$ cat src/rtl/bcd_up_counter_chain.sv
// Multi-digit synchronous BCD up counter with ripple-carry chain, clear and checked load.
// Optional BCD_LIMIT_EN adds a programmable wrap value on the limit input.
module bcd_up_counter_chain #(
  parameter int DIGITS = 4
) (
  input  logic                  clk,
  input  logic                  rst_n,
  input  logic                  clr,
  input  logic                  en,
  input  logic                  load,
  input  logic [4*DIGITS-1:0]   load_val,
`ifdef BCD_LIMIT_EN
  input  logic [4*DIGITS-1:0]   limit,
`endif
  output logic [4*DIGITS-1:0]   q,
  output logic                  tc,
  output logic                  wrap,
  output logic                  load_err
);

  localparam int W = 4 * DIGITS;

  logic [W-1:0]    r_q;
  logic            r_wrap;
  logic            r_err;

  logic [W-1:0]    w_inc;
  logic [W-1:0]    w_ld;
  logic [W-1:0]    w_lim;
  logic [DIGITS:0] w_cy;
  logic            w_bad;
  logic            w_at_wrap;

  always_comb begin
    logic [3:0] v_d;
    logic [3:0] v_l;
    logic [3:0] v_m;
    w_inc   = '0;
    w_ld    = '0;
    w_lim   = '0;
    w_cy    = '0;
    w_bad   = 1'b0;
    v_d     = '0;
    v_l     = '0;
    v_m     = '0;
    w_cy[0] = 1'b1;
    for (int k = 0; k < DIGITS; k++) begin
      v_d = r_q[4*k +: 4];
      // carry into digit k+1 only when all lower digits sit at 9
      w_cy[k+1] = w_cy[k] & (v_d == 4'd9);
      if (w_cy[k])
        w_inc[4*k +: 4] = (v_d == 4'd9) ? 4'd0 : v_d + 4'd1;
      else
        w_inc[4*k +: 4] = v_d;
      v_l = load_val[4*k +: 4];
      if (v_l > 4'd9) begin
        w_ld[4*k +: 4] = 4'd0;
        w_bad          = 1'b1;
      end else begin
        w_ld[4*k +: 4] = v_l;
      end
`ifdef BCD_LIMIT_EN
      v_m = limit[4*k +: 4];
      w_lim[4*k +: 4] = (v_m > 4'd9) ? 4'd9 : v_m;
`else
      v_m = 4'd9;
      w_lim[4*k +: 4] = v_m;
`endif
    end
    // all-9s always wraps, also covering q above a programmed limit
    w_at_wrap = w_cy[DIGITS] | (r_q == w_lim);
  end

  always_ff @(posedge clk or negedge rst_n) begin
    if (!rst_n) begin
      r_q    <= '0;
      r_wrap <= 1'b0;
      r_err  <= 1'b0;
    end else if (clr) begin
      r_q    <= '0;
      r_wrap <= 1'b0;
      r_err  <= 1'b0;
    end else if (load) begin
      r_q    <= w_ld;
      r_wrap <= 1'b0;
      r_err  <= w_bad;
    end else if (en) begin
      r_err <= 1'b0;
      if (w_at_wrap) begin
        r_q    <= '0;
        r_wrap <= 1'b1;
      end else begin
        r_q    <= w_inc;
        r_wrap <= 1'b0;
      end
    end else begin
      r_wrap <= 1'b0;
      r_err  <= 1'b0;
    end
  end

  assign q        = r_q;
  assign wrap     = r_wrap;
  assign load_err = r_err;
  assign tc       = en & w_at_wrap;

endmodule
$ cat config.mk
export PLATFORM = ihp-sg13g2
export DESIGN_NAME = bcd_up_counter_chain
export DESIGN_NICKNAME = d
export VERILOG_FILES = /design/src/rtl/bcd_up_counter_chain.sv
export SDC_FILE = /design/constraint.sdc
export NUM_CORES = 1
export LEC_CHECK = 0
export BUFFER_PORTS_ARGS = -buffer_cell sg13g2_buf_4
export CAP_MARGIN = 5
export CORE_MARGIN = 25
export CORE_UTILIZATION = 50
export DETAILED_ROUTE_END_ITERATION = 12
export HOLD_SLACK_MARGIN = 0.03
export PLACE_DENSITY = 0.81
export SYNTH_ARGS = -nofsm -noshare
export SYNTH_HDL_FRONTEND = slang
export SYNTH_SLANG_ARGS = --single-unit
export TNS_END_PERCENT = 100
$ cat constraint.sdc
create_clock -name clk -period 2.2 [get_ports clk]
set_input_delay 0 -clock clk [delete_from_list [all_inputs] [get_ports clk]]
set_output_delay 0 -clock clk [all_outputs]
set_load 0.01 [all_outputs]
==> results of run 1 <==
layout by cell type (no fill, tap or decap), types with 10 or more instances in the layout:
cell      netlist  final
buf_4           0     39
dfrbpq_1       18     18
o21ai_1        17     17
a21oi_1        16     16
nand2_1        14     14
inv_1          12     14
nand2b_1       10     10
nor3_1         10     10
nand3_1        10     10
report_power, final:
group	internal, W	switching [W]
Combinational	0.0000693	0.0000626
Sequential	0.000460	0.0000140
Clock	0.0000479	0.0000744
sequential cells by signal, indices dropped and copies added (netlist names):
register	flops
q	16
wrap	1
load_err	1
worst max-delay path: stages, from the launching register on:
cell	delay, ns
dfrbpq_1	0.26
nand3b_1	0.23
nor4_2	0.26
nand2_1	0.14
nor3_1	0.15
buf_4	0.13
kinds of logic after synthesis:
| family | count (synthesis) |
|---|---|
| xor gates and xnor gates | 3 |
| muxes | 2 |
| buffers and inverters | 15 |
| DFF | 18 |
| AOI/OAI and AO/OA | 43 |
| and+or+nand+nor | 88 |
routing by layer:
layer | global-route usage (%) | vias up | share of wire [%]
Metal1 | - | 747 | -
Metal2 | 15.5 | 665 | 52
Metal3 | 9.04 | 52 | 43
Metal4 | 0.301 | 0 | 4.9
Metal5 | 0 | - | 0
per-stage QoR:
stage | setup WS [ns] | total power (W)
final | 0.834 | 0.000728
after global routing | 0.747 | 0.000760
after CTS | 0.866 | 0.000729
after detailed placement | 1.03 | 0.000602
after global placement | 1.10 | 0.000600
after floorplan | 1.15 | 0.000534
timing repair:
item                                    CTS  global route
gates resized for setup                   0             0
hold buffers                              9             0
setup buffers                             0             0
endpoints found under the hold margin    10             0
endpoints found under the setup margin    0             0
cell type report:
class	count	share of cell area (%)
Sequential cell	18	28.1
Multi-Input combinational cell	136	43.3
Clock buffer	5	1.44
Clock inverter	2	0.347
Timing Repair Buffer	57	24.8
Inverter	12	2.08
Yosys cell counts, types with 5 or more instances:
| cell | count | area share, % |
|---|---|---|
| and2_1 | 6 | 2.3 |
| o21ai_1 | 17 | 6.6 |
| nand2b_1 | 10 | 3.9 |
| a221oi_1 | 5 | 3.1 |
| nor4_1 | 6 | 2.8 |
| nor3_1 | 10 | 3.9 |
| nor2_1 | 9 | 2.8 |
| dfrbpq_1 | 18 | 38 |
| nand3_1 | 10 | 3.9 |
| inv_1 | 12 | 2.8 |
| nand2_1 | 14 | 4.4 |
| a21oi_1 | 16 | 6.2 |
| nand3b_1 | 5 | 2.7 |
final timing paths:
check                                  start    end  slack [ns]  depth (start not counted)
worst min-delay path            load_val[12]  q[12]        0.04                          3
max in group asynchronous              rst_n   wrap        1.51                          3
worst min register to register          q[2]   q[2]        0.39                          2
worst max register to register          q[0]   q[7]        0.99                          4
min in group asynchronous              rst_n   q[5]        0.35                          2
worst max-delay path                    q[0]     tc        0.83                          5
==> key figures, run 1 <==
Run status
  – Status: completed

Detailed routing
  – Via Count: approximately 1500
  – Metal4 wire len: 293 um
  – Drt pass-1 iters: 4
  – Detailed-route wire length per cell: 25.8 um
  – Residual DRC: 0
  – WL final: 5.93 mm
  – Initial DRC count: about 140
  – Metal2 WL: around 3.1 mm
  – WL Metal3: 2.55 mm
  – DRT antenna net count: 0
  – Vias per std cell: about 6.4

STA
  – Max-fanout violation count: 0
  – Clock skew: 0.00684 ns
  – Setup_tns: 0 ns
  – F_max: 732 MHz
  – Period utilisation layout: 62.1%
  – Hold Slack: between 0.03 and 0.04 ns
  – RSZ-0062 raised after global routing: false
  – Actual slew at the worst max-slew pin: 0.272 ns
  – Final Max Tran Viols: 0
  – Worst slew margin: 89.2%
  – Final Hold Viols: 0
  – Final setup fails: 0
  – Min cycle time layout: 1.37 ns

Pwr
  – Power per cell area: 232 mW/mm2
  – Leak: 95.0 nW
  – Max VDD drop: 1.47 mV

Yosys
  – Simple-gate share of the synthesized area: a little over a third
  – Synthesized area: 0.00233 mm2
  – Synth Instances: 169
  – Syn nets: 190
  – Distinct cell type count after synthesis: 28
  – Avg Cell Area, Syn: about 14 um2
  – Compound-gate portion of the synthesized area: roughly a fifth
  – Seq/Total Area, Yosys: 37.9%
  – Syn. warnings: 1
  – Primary FF master, synth: dfrbpq_1
  – Flops & latches, synth: 18
  – XOR/XNOR Fraction of Synth Area: 1.87%
  – Combinational family with the most area after synthesis: simple AND/OR/NAND/NOR gates
  – Multiplexer share of the synthesized area: about 1.6%

Setup path
  – Worst Path Required: 2.20 ns
  – Startpoint Class: flop
  – Worst setup EP type: primary output
  – Crit Path Max Fanout: 6
  – Worst EP arrival: 1.37 ns
  – Crit path kind: flop to primary output

Cells and area
  – Fin util: 72.2%
  – Share of cells above drive strength 1: 20.9%
  – Ant diodes: 0
  – Fin cells: 230
  – Nets@finish: 251
  – Syn-to-layout area delta: 34.9%
  – Filler cell count: 220
  – Area of the multi-input gates: 0.00136 mm2
  – Post-route design area: between 0.003 and 0.004 mm2
  – FF+latch area: 882 um2

Die
  – Initial Utilization: between 50 and 60%
  – Total I/O pin count: 40
  – Die ar.: ~0.014 mm2
  – FP Rows: 17
  – Die H: 118 um
  – Core ar.: ~0.0043 mm2
  – Tap Count: 0
  – Die Wd: roughly 120 um

Place
  – # port buffers: 39
  – Placement Cell Area: 0.00294 mm2
  – DP Wirelength: roughly 4.7 mm
  – GPL Wtd Cong: just over 0.5
  – Placed Cells: 214

Clock tree
  – CTS sink count: 18
  – Clock buffer count from CTS: 5
  – Worst-Skew Late Latency: 0.19 ns
  – CTS max path bufs: 2
  – Clk pin slew, worst setup/hold paths: 0.06 ns
  – CTS tree: built
  – Clock root buffer master: buf_2
  – H-tree lvl count: 2

GRT
  – Global-route wire length before repair: 9.37 mm
  – Vias in the first global route: around 1500
  – Initial antenna violation count: 0
  – Tot GR Track Use: approximately 6%
  – Largest net degree at the start of global routing: 9
  – Overflow after GRT: 0

Run
  – # Max-Cap Violations: 0

Min path
  – Worst Hold Class: input port to flop
No activity file was read; power rests on OpenSTA's default activity.
==> inputs of run 2 (changes only) <==
--- a/config.mk
+++ b/config.mk
@@ -7,8 +7,9 @@
 export LEC_CHECK = 0
 export BUFFER_PORTS_ARGS = -buffer_cell sg13g2_buf_4
 export CAP_MARGIN = 5
+export CORE_ASPECT_RATIO = 1.25
 export CORE_MARGIN = 25
-export CORE_UTILIZATION = 50
+export CORE_UTILIZATION = 48
 export DETAILED_ROUTE_END_ITERATION = 12
 export HOLD_SLACK_MARGIN = 0.03
 export PLACE_DENSITY = 0.81
==> constraint.sdc (replaced) <==
create_clock -name clk -period 1.1 [get_ports clk]
set_input_delay 0 -clock clk [delete_from_list [all_inputs] [get_ports clk]]
set_output_delay 0 -clock clk [all_outputs]
set_load 0.01 [all_outputs]
==> run 2 against run 1 <==
Net effect: the run now ends with negative setup slack unresolved; critical path type is now flop to flop; sequential power up 99%; highest routed layer is now Metal5; largest cell class unchanged; final cell count grew 10%; total power rose by 120%; sequential share of layout area is 2.5 points lower; count of clock-buffer cells in the layout unchanged.
==> key figures, run 2 (synthesis results as in run 1) <==
Setup path
  – Worst Path Required: 1.17 ns (-1.03 ns)
  – Crit path kind: flop to flop
  – Reg2reg setup slack: -0.03 ns (-1.02 ns)
  – Worst r2r src: q[2]
  – Startpoint Class: flop
  – Slowest cell on crit path: or4_2
  – Worst setup EP type: flop
  – CP cell instances: nand2b_2 -> buf_2 -> or4_2 -> nor4_2 -> nor3_2
  – Crit Path Max Fanout: 6 (unchanged)
  – CP top delay family: simple AND/OR/NAND/NOR gates
  – R2r worst-path depth: 5 (+1)
  – Worst EP arrival: 1.20 ns (-0.17 ns)
  – Worst r2r dst: q[14]
  – Buf+Inv Stages, Crit Path: 1 (unchanged)
  – Slowest stage delay, CP: 0.27 ns (about the same)

STA
  – Final Hold Viols: 0 (unchanged)
  – Max-fanout violation count: 0 (unchanged)
  – Final setup fails: 2 (+2)
  – Setup_tns: -0.0460 ns (-0.0460 ns)
  – Clock skew: 0.00956 ns (+0.00272 ns)
  – Fin worst setup slack: -0.0330 ns (-0.867 ns)
  – Final Max Tran Viols: 0 (unchanged)
  – F_max: between 800 and 900 MHz
  – Min cycle time layout: 1.13 ns
  – RSZ-0062 raised after global routing: true
  – Period utilisation layout: 103%
  – Worst slew margin: 90.4% (+1.2 points)
  – Actual slew at the worst max-slew pin: 0.241 ns (-0.0312 ns)

Detailed routing
  – Detailed-route wire length per cell: 27.2 um (+5.7%)
  – Via Count: 1643 (+12%)
  – Metal2 WL: 3.66 mm (+19%)
  – Initial DRC count: 126 (-13%)
  – WL Metal3: 2.51 mm (-1.7%)
  – Residual DRC: 0 (unchanged)
  – Vias per std cell: 6.47 (+1.6%)
  – DRT antenna net count: 0 (unchanged)
  – Metal4 wire len: 729 um (+150%)
  – Drt pass-1 iters: 4 (unchanged)
  – WL final: 6.92 mm (+17%)

GRT
  – Vias in the first global route: 1531 (+5.6%)
  – Initial antenna violation count: 0 (unchanged)
  – Largest net degree at the start of global routing: 9 (unchanged)
  – Overflow after GRT: 0 (unchanged)
  – Global-route wire length before repair: 10.2 mm (+8.6%)
  – Tot GR Track Use: 6.56% (+0.55 points)

Run status
  – Failing checks: negative setup slack
  – Status: complete, but fails checks

Clock tree
  – Clock root buffer master: buf_4
  – Clock buffer count from CTS: 5 (unchanged)
  – CTS max path bufs: 2 (unchanged)
  – CTS tree: built
  – Worst-Skew Late Latency: 0.19 ns (about the same)
  – CTS sink count: 18 (unchanged)
  – H-tree lvl count: 2 (unchanged)
  – Clk pin slew, worst setup/hold paths: 0.04 ns (-0.02 ns)

Die
  – Initial Utilization: 50.1% (-3.4 points)
  – Tap Count: 0 (unchanged)
  – Die Wd: 112 um (-5.0%)
  – Die ar.: 0.0144 mm2 (+2.7%)
  – Total I/O pin count: 40 (unchanged)
  – Core ar.: 0.00464 mm2 (+6.8%)
  – Die H: 128 um (+8.1%)
  – FP Rows: 20 (+3)

Cells and area
  – Syn-to-layout area delta: 48.9%
  – Commonest non-fill, non-tap cell in the layout: buf_4
  – Max FFs per register: 16 (unchanged)
  – Commonest cells after routing, fill and taps aside: buf_4 (44), buf_1 (28), o21ai_1 (17)
  – Share of cells above drive strength 1: 27.6% (+6.7 points)
  – Nets@finish: 275 (+9.6%)
  – Filler cell count: 203 (-7.7%)
  – Ant diodes: 0 (unchanged)

Place
  – DP Wirelength: 5.11 mm (+8.3%)
  – # port buffers: 39 (unchanged)
  – GPL Wtd Cong: 0.533 (+4.1%)

Pwr
  – Max VDD drop: 4.19 mV (+180%)
  – Leak: 103 nW (+8.0%)
  – Power per cell area: 459 mW/mm2 (+98%)
  – Overall power: 0.00159 W (+120%)

Min path
  – Start point of the worst hold path: load_val[8]
  – Worst Hold Class: input port to flop
  – WHS Endpoint: q[8]
  – Hold Path Depth: 3 (unchanged)

Run
  – # Max-Cap Violations: 0 (unchanged)
run 2: cell count changes in the layout (fill, tap and decap cells not counted), sizes merged:
cell	change
buf	+26
dlygate4sd3	-2
run 2: area by class of cell:
cell class / count / area (um2) / share of cell area, %
Inverter: 12 / 65.3 / 1.88
Clock buffer: 5 / 72.6 / 2.09
Multi-Input combinational cell: 136 / 1440 / 41.6
Timing Repair Buffer: 81 / 991 / 28.6
Sequential cell: 18 / 885 / 25.5
Clock inverter: 2 / 10.9 / 0.314
run 2: metal layers:
layer | part of all wire [%] | vias to the layer above | GRT usage (%)
Metal1 | - | 799 | -
Metal5 | 0.32 | - | 0
Metal3 | 36 | 108 | 8.63
Metal4 | 11 | 4 | 0.541
Metal2 | 53 | 732 | 18.4
run 2: metrics by stage:
stage	hold WS [ns]	cell area, um2	instances	setup slack, ns	util (%)
final	0.0321	3470	254	-0.0330	74.6
after CTS	0.0305	3300	248	0.00577	71.1
after detailed placement	0.179	3030	227	0.0135	65.3
after global routing	0.0284	3470	254	-0.0703	74.6
after floorplan	0.0970	2330	169	0.0549	-
after global placement	0.170	3030	227	0.0644	65.3
run 2: worst reg2reg max path, delay by kind of cell (launching register included):
kind | cells | stage delay [ns]
buffers and inverters | 1 | 0.12
flip-flops | 1 | 0.19
AND/OR/NAND/NOR | 4 | 0.69
run 2: how the worst max path moves through the flow:
stage | start | endpoint | cells past startpoint
6_report | q[2] | q[14] | 5
3_5_place_dp | q[5] | q[12] | 4
2_1_floorplan | q[1] | q[7] | 4
4_1_cts | q[5] | q[8] | 5
3_3_place_gp | q[4] | q[12] | 4
5_1_grt | q[3] | q[14] | 5
run 2: where the power goes:
part,switching (W),internal (W),total [W]
registers,0.0000184,0.000926,0.000944
clock network,0.000166,0.000173,0.000339
logic,0.000151,0.000157,0.000307
total,0.000335,0.00126,0.00159
run 2: what timing repair did:
item / 4_1_cts / 5_1_grt
setup buffers: 7 / 6
pin swaps: 3 / 3
endpoints found under the setup margin: 1 / 10
hold buffers: 7 / 0
hold endpoints to repair: 7 / 0
gates resized for setup: 3 / 20
==> inputs of run 3 (changes only) <==
--- a/config.mk
+++ b/config.mk
@@ -6,13 +6,13 @@
 export NUM_CORES = 1
 export LEC_CHECK = 0
 export BUFFER_PORTS_ARGS = -buffer_cell sg13g2_buf_4
-export CAP_MARGIN = 5
+export CAP_MARGIN = 40
 export CORE_ASPECT_RATIO = 1.25
 export CORE_MARGIN = 25
 export CORE_UTILIZATION = 48
 export DETAILED_ROUTE_END_ITERATION = 12
 export HOLD_SLACK_MARGIN = 0.03
-export PLACE_DENSITY = 0.81
+export PLACE_DENSITY = 0.77
 export SYNTH_ARGS = -nofsm -noshare
 export SYNTH_HDL_FRONTEND = slang
 export SYNTH_SLANG_ARGS = --single-unit
==> run 3 against run 2 <==
Net effect: the run now ends clean; cell area fell by 0.99%; count of clock-buffer cells in the layout did not move; critical endpoint is now q[15]; core utilization fell by 0.74 points; final cell count fell by 0.39%; die area did not move; flip-flop and latch count did not move; non-clock buffer count fell by 1; routed wire length fell by 3.4%; worst hold slack improved by 0.0065 ns; register-to-register slack improved by 0.05 ns; largest power group unchanged.
==> key figures, run 3 (synthesis results as in run 1) <==
Cells and area
  – Commonest non-fill, non-tap cell in the layout: buf_4
  – Syn-to-layout area delta: 47.5%
  – Area of the multi-input gates: 0.00145 mm2 (+0.50%)
  – Nets@finish: 274 (-0.36%)
  – Max FFs per register: 16 (unchanged)
  – Ant diodes: 0 (unchanged)
  – FF+latch area: 884 um2 (-0.20%)
  – Filler cell count: 222 (+9.4%)
  – Fin util: 73.9% (-0.74 points)
  – Share of cells above drive strength 1: 26.9% (-0.68 points)
  – Commonest cells after routing, fill and taps aside: buf_4 (45), buf_1 (28), o21ai_1 (17), dfrbpq_1 (17)

STA
  – RSZ-0062 raised after global routing: true
  – Min cycle time layout: 1.08 ns (-0.0543 ns)
  – Final Hold Viols: 0 (unchanged)
  – Worst slew margin: 89.9% (-0.50 points)
  – Actual slew at the worst max-slew pin: 0.253 ns (+0.0126 ns)
  – Setup_tns: 0 ns (+0.0460 ns)
  – Clock skew: 0.00338 ns (-0.00617 ns)
  – Final setup fails: 0 (-2)
  – Max-fanout violation count: 0 (unchanged)
  – Hold Slack: 0.0386 ns (+0.00650 ns)
  – Period utilisation layout: 98.1% (-4.9 points)
  – Final Max Tran Viols: 0 (unchanged)
  – F_max: 927 MHz (+5.0%)

Detailed routing
  – WL final: 6.69 mm (-3.4%)
  – Initial DRC count: 111 (-12%)
  – Residual DRC: 0 (unchanged)
  – DRT antenna net count: 0 (unchanged)
  – Vias per std cell: 6.41 (-0.89%)
  – Drt pass-1 iters: 4 (unchanged)
  – Via Count: 1622 (-1.3%)
  – Detailed-route wire length per cell: 26.4 um (-3.0%)

Clock tree
  – CTS sink count: 18 (unchanged)
  – Clock buffer count from CTS: 5 (unchanged)
  – Worst-Skew Late Latency: 0.19 ns (about the same)
  – Clock root buffer master: buf_4
  – H-tree lvl count: 2 (unchanged)
  – CTS tree: built
  – CTS max path bufs: 2 (unchanged)
  – Clk pin slew, worst setup/hold paths: 0.04 ns (about the same)

Pwr
  – Internal power: 0.00125 W (-0.38%)
  – Proportion of power drawn by the clock network: 20.8% (-0.5 points)
  – Logic pwr share: 19.0% (-0.3 points)
  – Flop pwr share: 60.2% (+0.8 points)
  – Switch Pwr: 0.000321 W (-4.1%)
  – Max VDD drop: 5.68 mV (+36%)
  – Power per cell area: 458 mW/mm2 (-0.18%)
  – Leak: 99.8 nW (-2.8%)
  – Sw Share: 20.4% (-0.63 points)

Min path
  – Hold Path Depth: 3 (unchanged)
  – Worst Hold Class: input port to flop
  – Start point of the worst hold path: load_val[3]

GRT
  – Overflow after GRT: 0 (unchanged)
  – Global-route wire length before repair: 10.3 mm (+0.79%)
  – Vias in the first global route: 1541 (+0.65%)
  – Initial antenna violation count: 0 (unchanged)
  – Largest net degree at the start of global routing: 9 (unchanged)
  – Tot GR Track Use: 6.58% (+0.015 points)

Setup path
  – Startpoint Class: flop
  – Crit path from: q[1]
  – Crit Path Max Fanout: 3 (-3)
  – Crit path kind: flop to flop
  – Worst r2r src: q[1]
  – Worst EP arrival: 1.11 ns (-0.09 ns)
  – Worst Path Required: 1.14 ns (-0.03 ns)
  – Worst setup EP type: flop
  – R2r worst-path depth: 6 (+1)

Place
  – GPL Wtd Cong: 0.515 (-3.4%)
  – # port buffers: 39 (unchanged)
  – DP Wirelength: 5.15 mm (+0.64%)

Die
  – Total I/O pin count: 40 (unchanged)
  – Core ar.: 0.00464 mm2 (unchanged)
  – Die H: 128 um (unchanged)
  – Initial Utilization: 50.1% (unchanged)
  – Die ar.: 0.0144 mm2 (unchanged)
  – Die Wd: 112 um (unchanged)
  – Tap Count: 0 (unchanged)
  – FP Rows: 20 (unchanged)

Run status
  – Status: completed

Run
  – # Max-Cap Violations: 0 (unchanged)
[run 3: changes by cell type in the layout (fill, tap and decap cells not counted)]
cell and delta:
dlygate4sd3_1 +1, dfrbpq_1 +1, buf_4 +1, buf_8 -3, nor3_2 +1, dfrbpq_2 -1, nor3_1 -1
[run 3: path summary, 6_finish.rpt]
path	endpoint	slack [ns]
setup / recovery	q[15]	0.02
max in group asynchronous	q[2]	0.42
min in group asynchronous	load_err	0.36
setup reg to reg	q[15]	0.02
hold reg to reg	q[11]	0.40
hold / removal	q[3]	0.04
[run 3: metrics by stage]
| stage | cell area, um2 | instances | worst slack (ns) | power, W |
|---|---|---|---|---|
| 2_1_floorplan | 2330 | 169 | 0.0549 | 0.00107 |
| 3_3_place_gp | 3030 | 227 | 0.0650 | 0.00121 |
| 3_5_place_dp | 3030 | 227 | 0.0209 | 0.00122 |
| 4_1_cts | 3320 | 247 | 0.00444 | 0.00157 |
| 5_1_grt | 3430 | 253 | -0.0389 | 0.00164 |
| 6_report | 3430 | 253 | 0.0214 | 0.00157 |
[run 3: worst max-delay path, cell delays in order, from the launching register on]
cell	delay, ns
dfrbpq_1	0.18
nand3b_1	0.11
buf_2	0.11
nor4_2	0.18
buf_2	0.13
a21oi_2	0.06
a221oi_1	0.16
[run 3: layer usage]
layer   vias to the layer above  global-route usage, %  wire, um
Metal1                      795                      -         -
Metal5                        -                      0         0
Metal3                       75                   9.21      2700
Metal4                        0                 0.0676       490
Metal2                      752                   18.2      3500
[run 3: what timing repair did]
item | in CTS | in global routing
hold buffers | 8 | 0
setup buffers | 5 | 6
endpoints found under the setup margin | 1 | 9
pin swaps | 2 | 5
endpoints found under the hold margin | 8 | 0
gates resized for setup | 5 | 13
[run 3: cell type report]
| cell class | instances | share of cell area (%) |
|---|---|---|
| inverter | 12 | 1.90 |
| sequential | 18 | 25.7 |
| timing repair buffer | 80 | 27.7 |
| clock buffer | 5 | 2.11 |
| clock inverter | 2 | 0.317 |
| multi-input combinational | 136 | 42.2 |
[run 3: power groups by stage]
stage	Combinational (W)	Clock [W]	Sequential, W
global route	0.000325	0.000369	0.000948
detailed placement	0.000262	0	0.000954
floorplan	0.000102	0	0.000965
finish	0.000298	0.000327	0.000947
CTS	0.000286	0.000336	0.000945
global placement	0.000256	0	0.000953
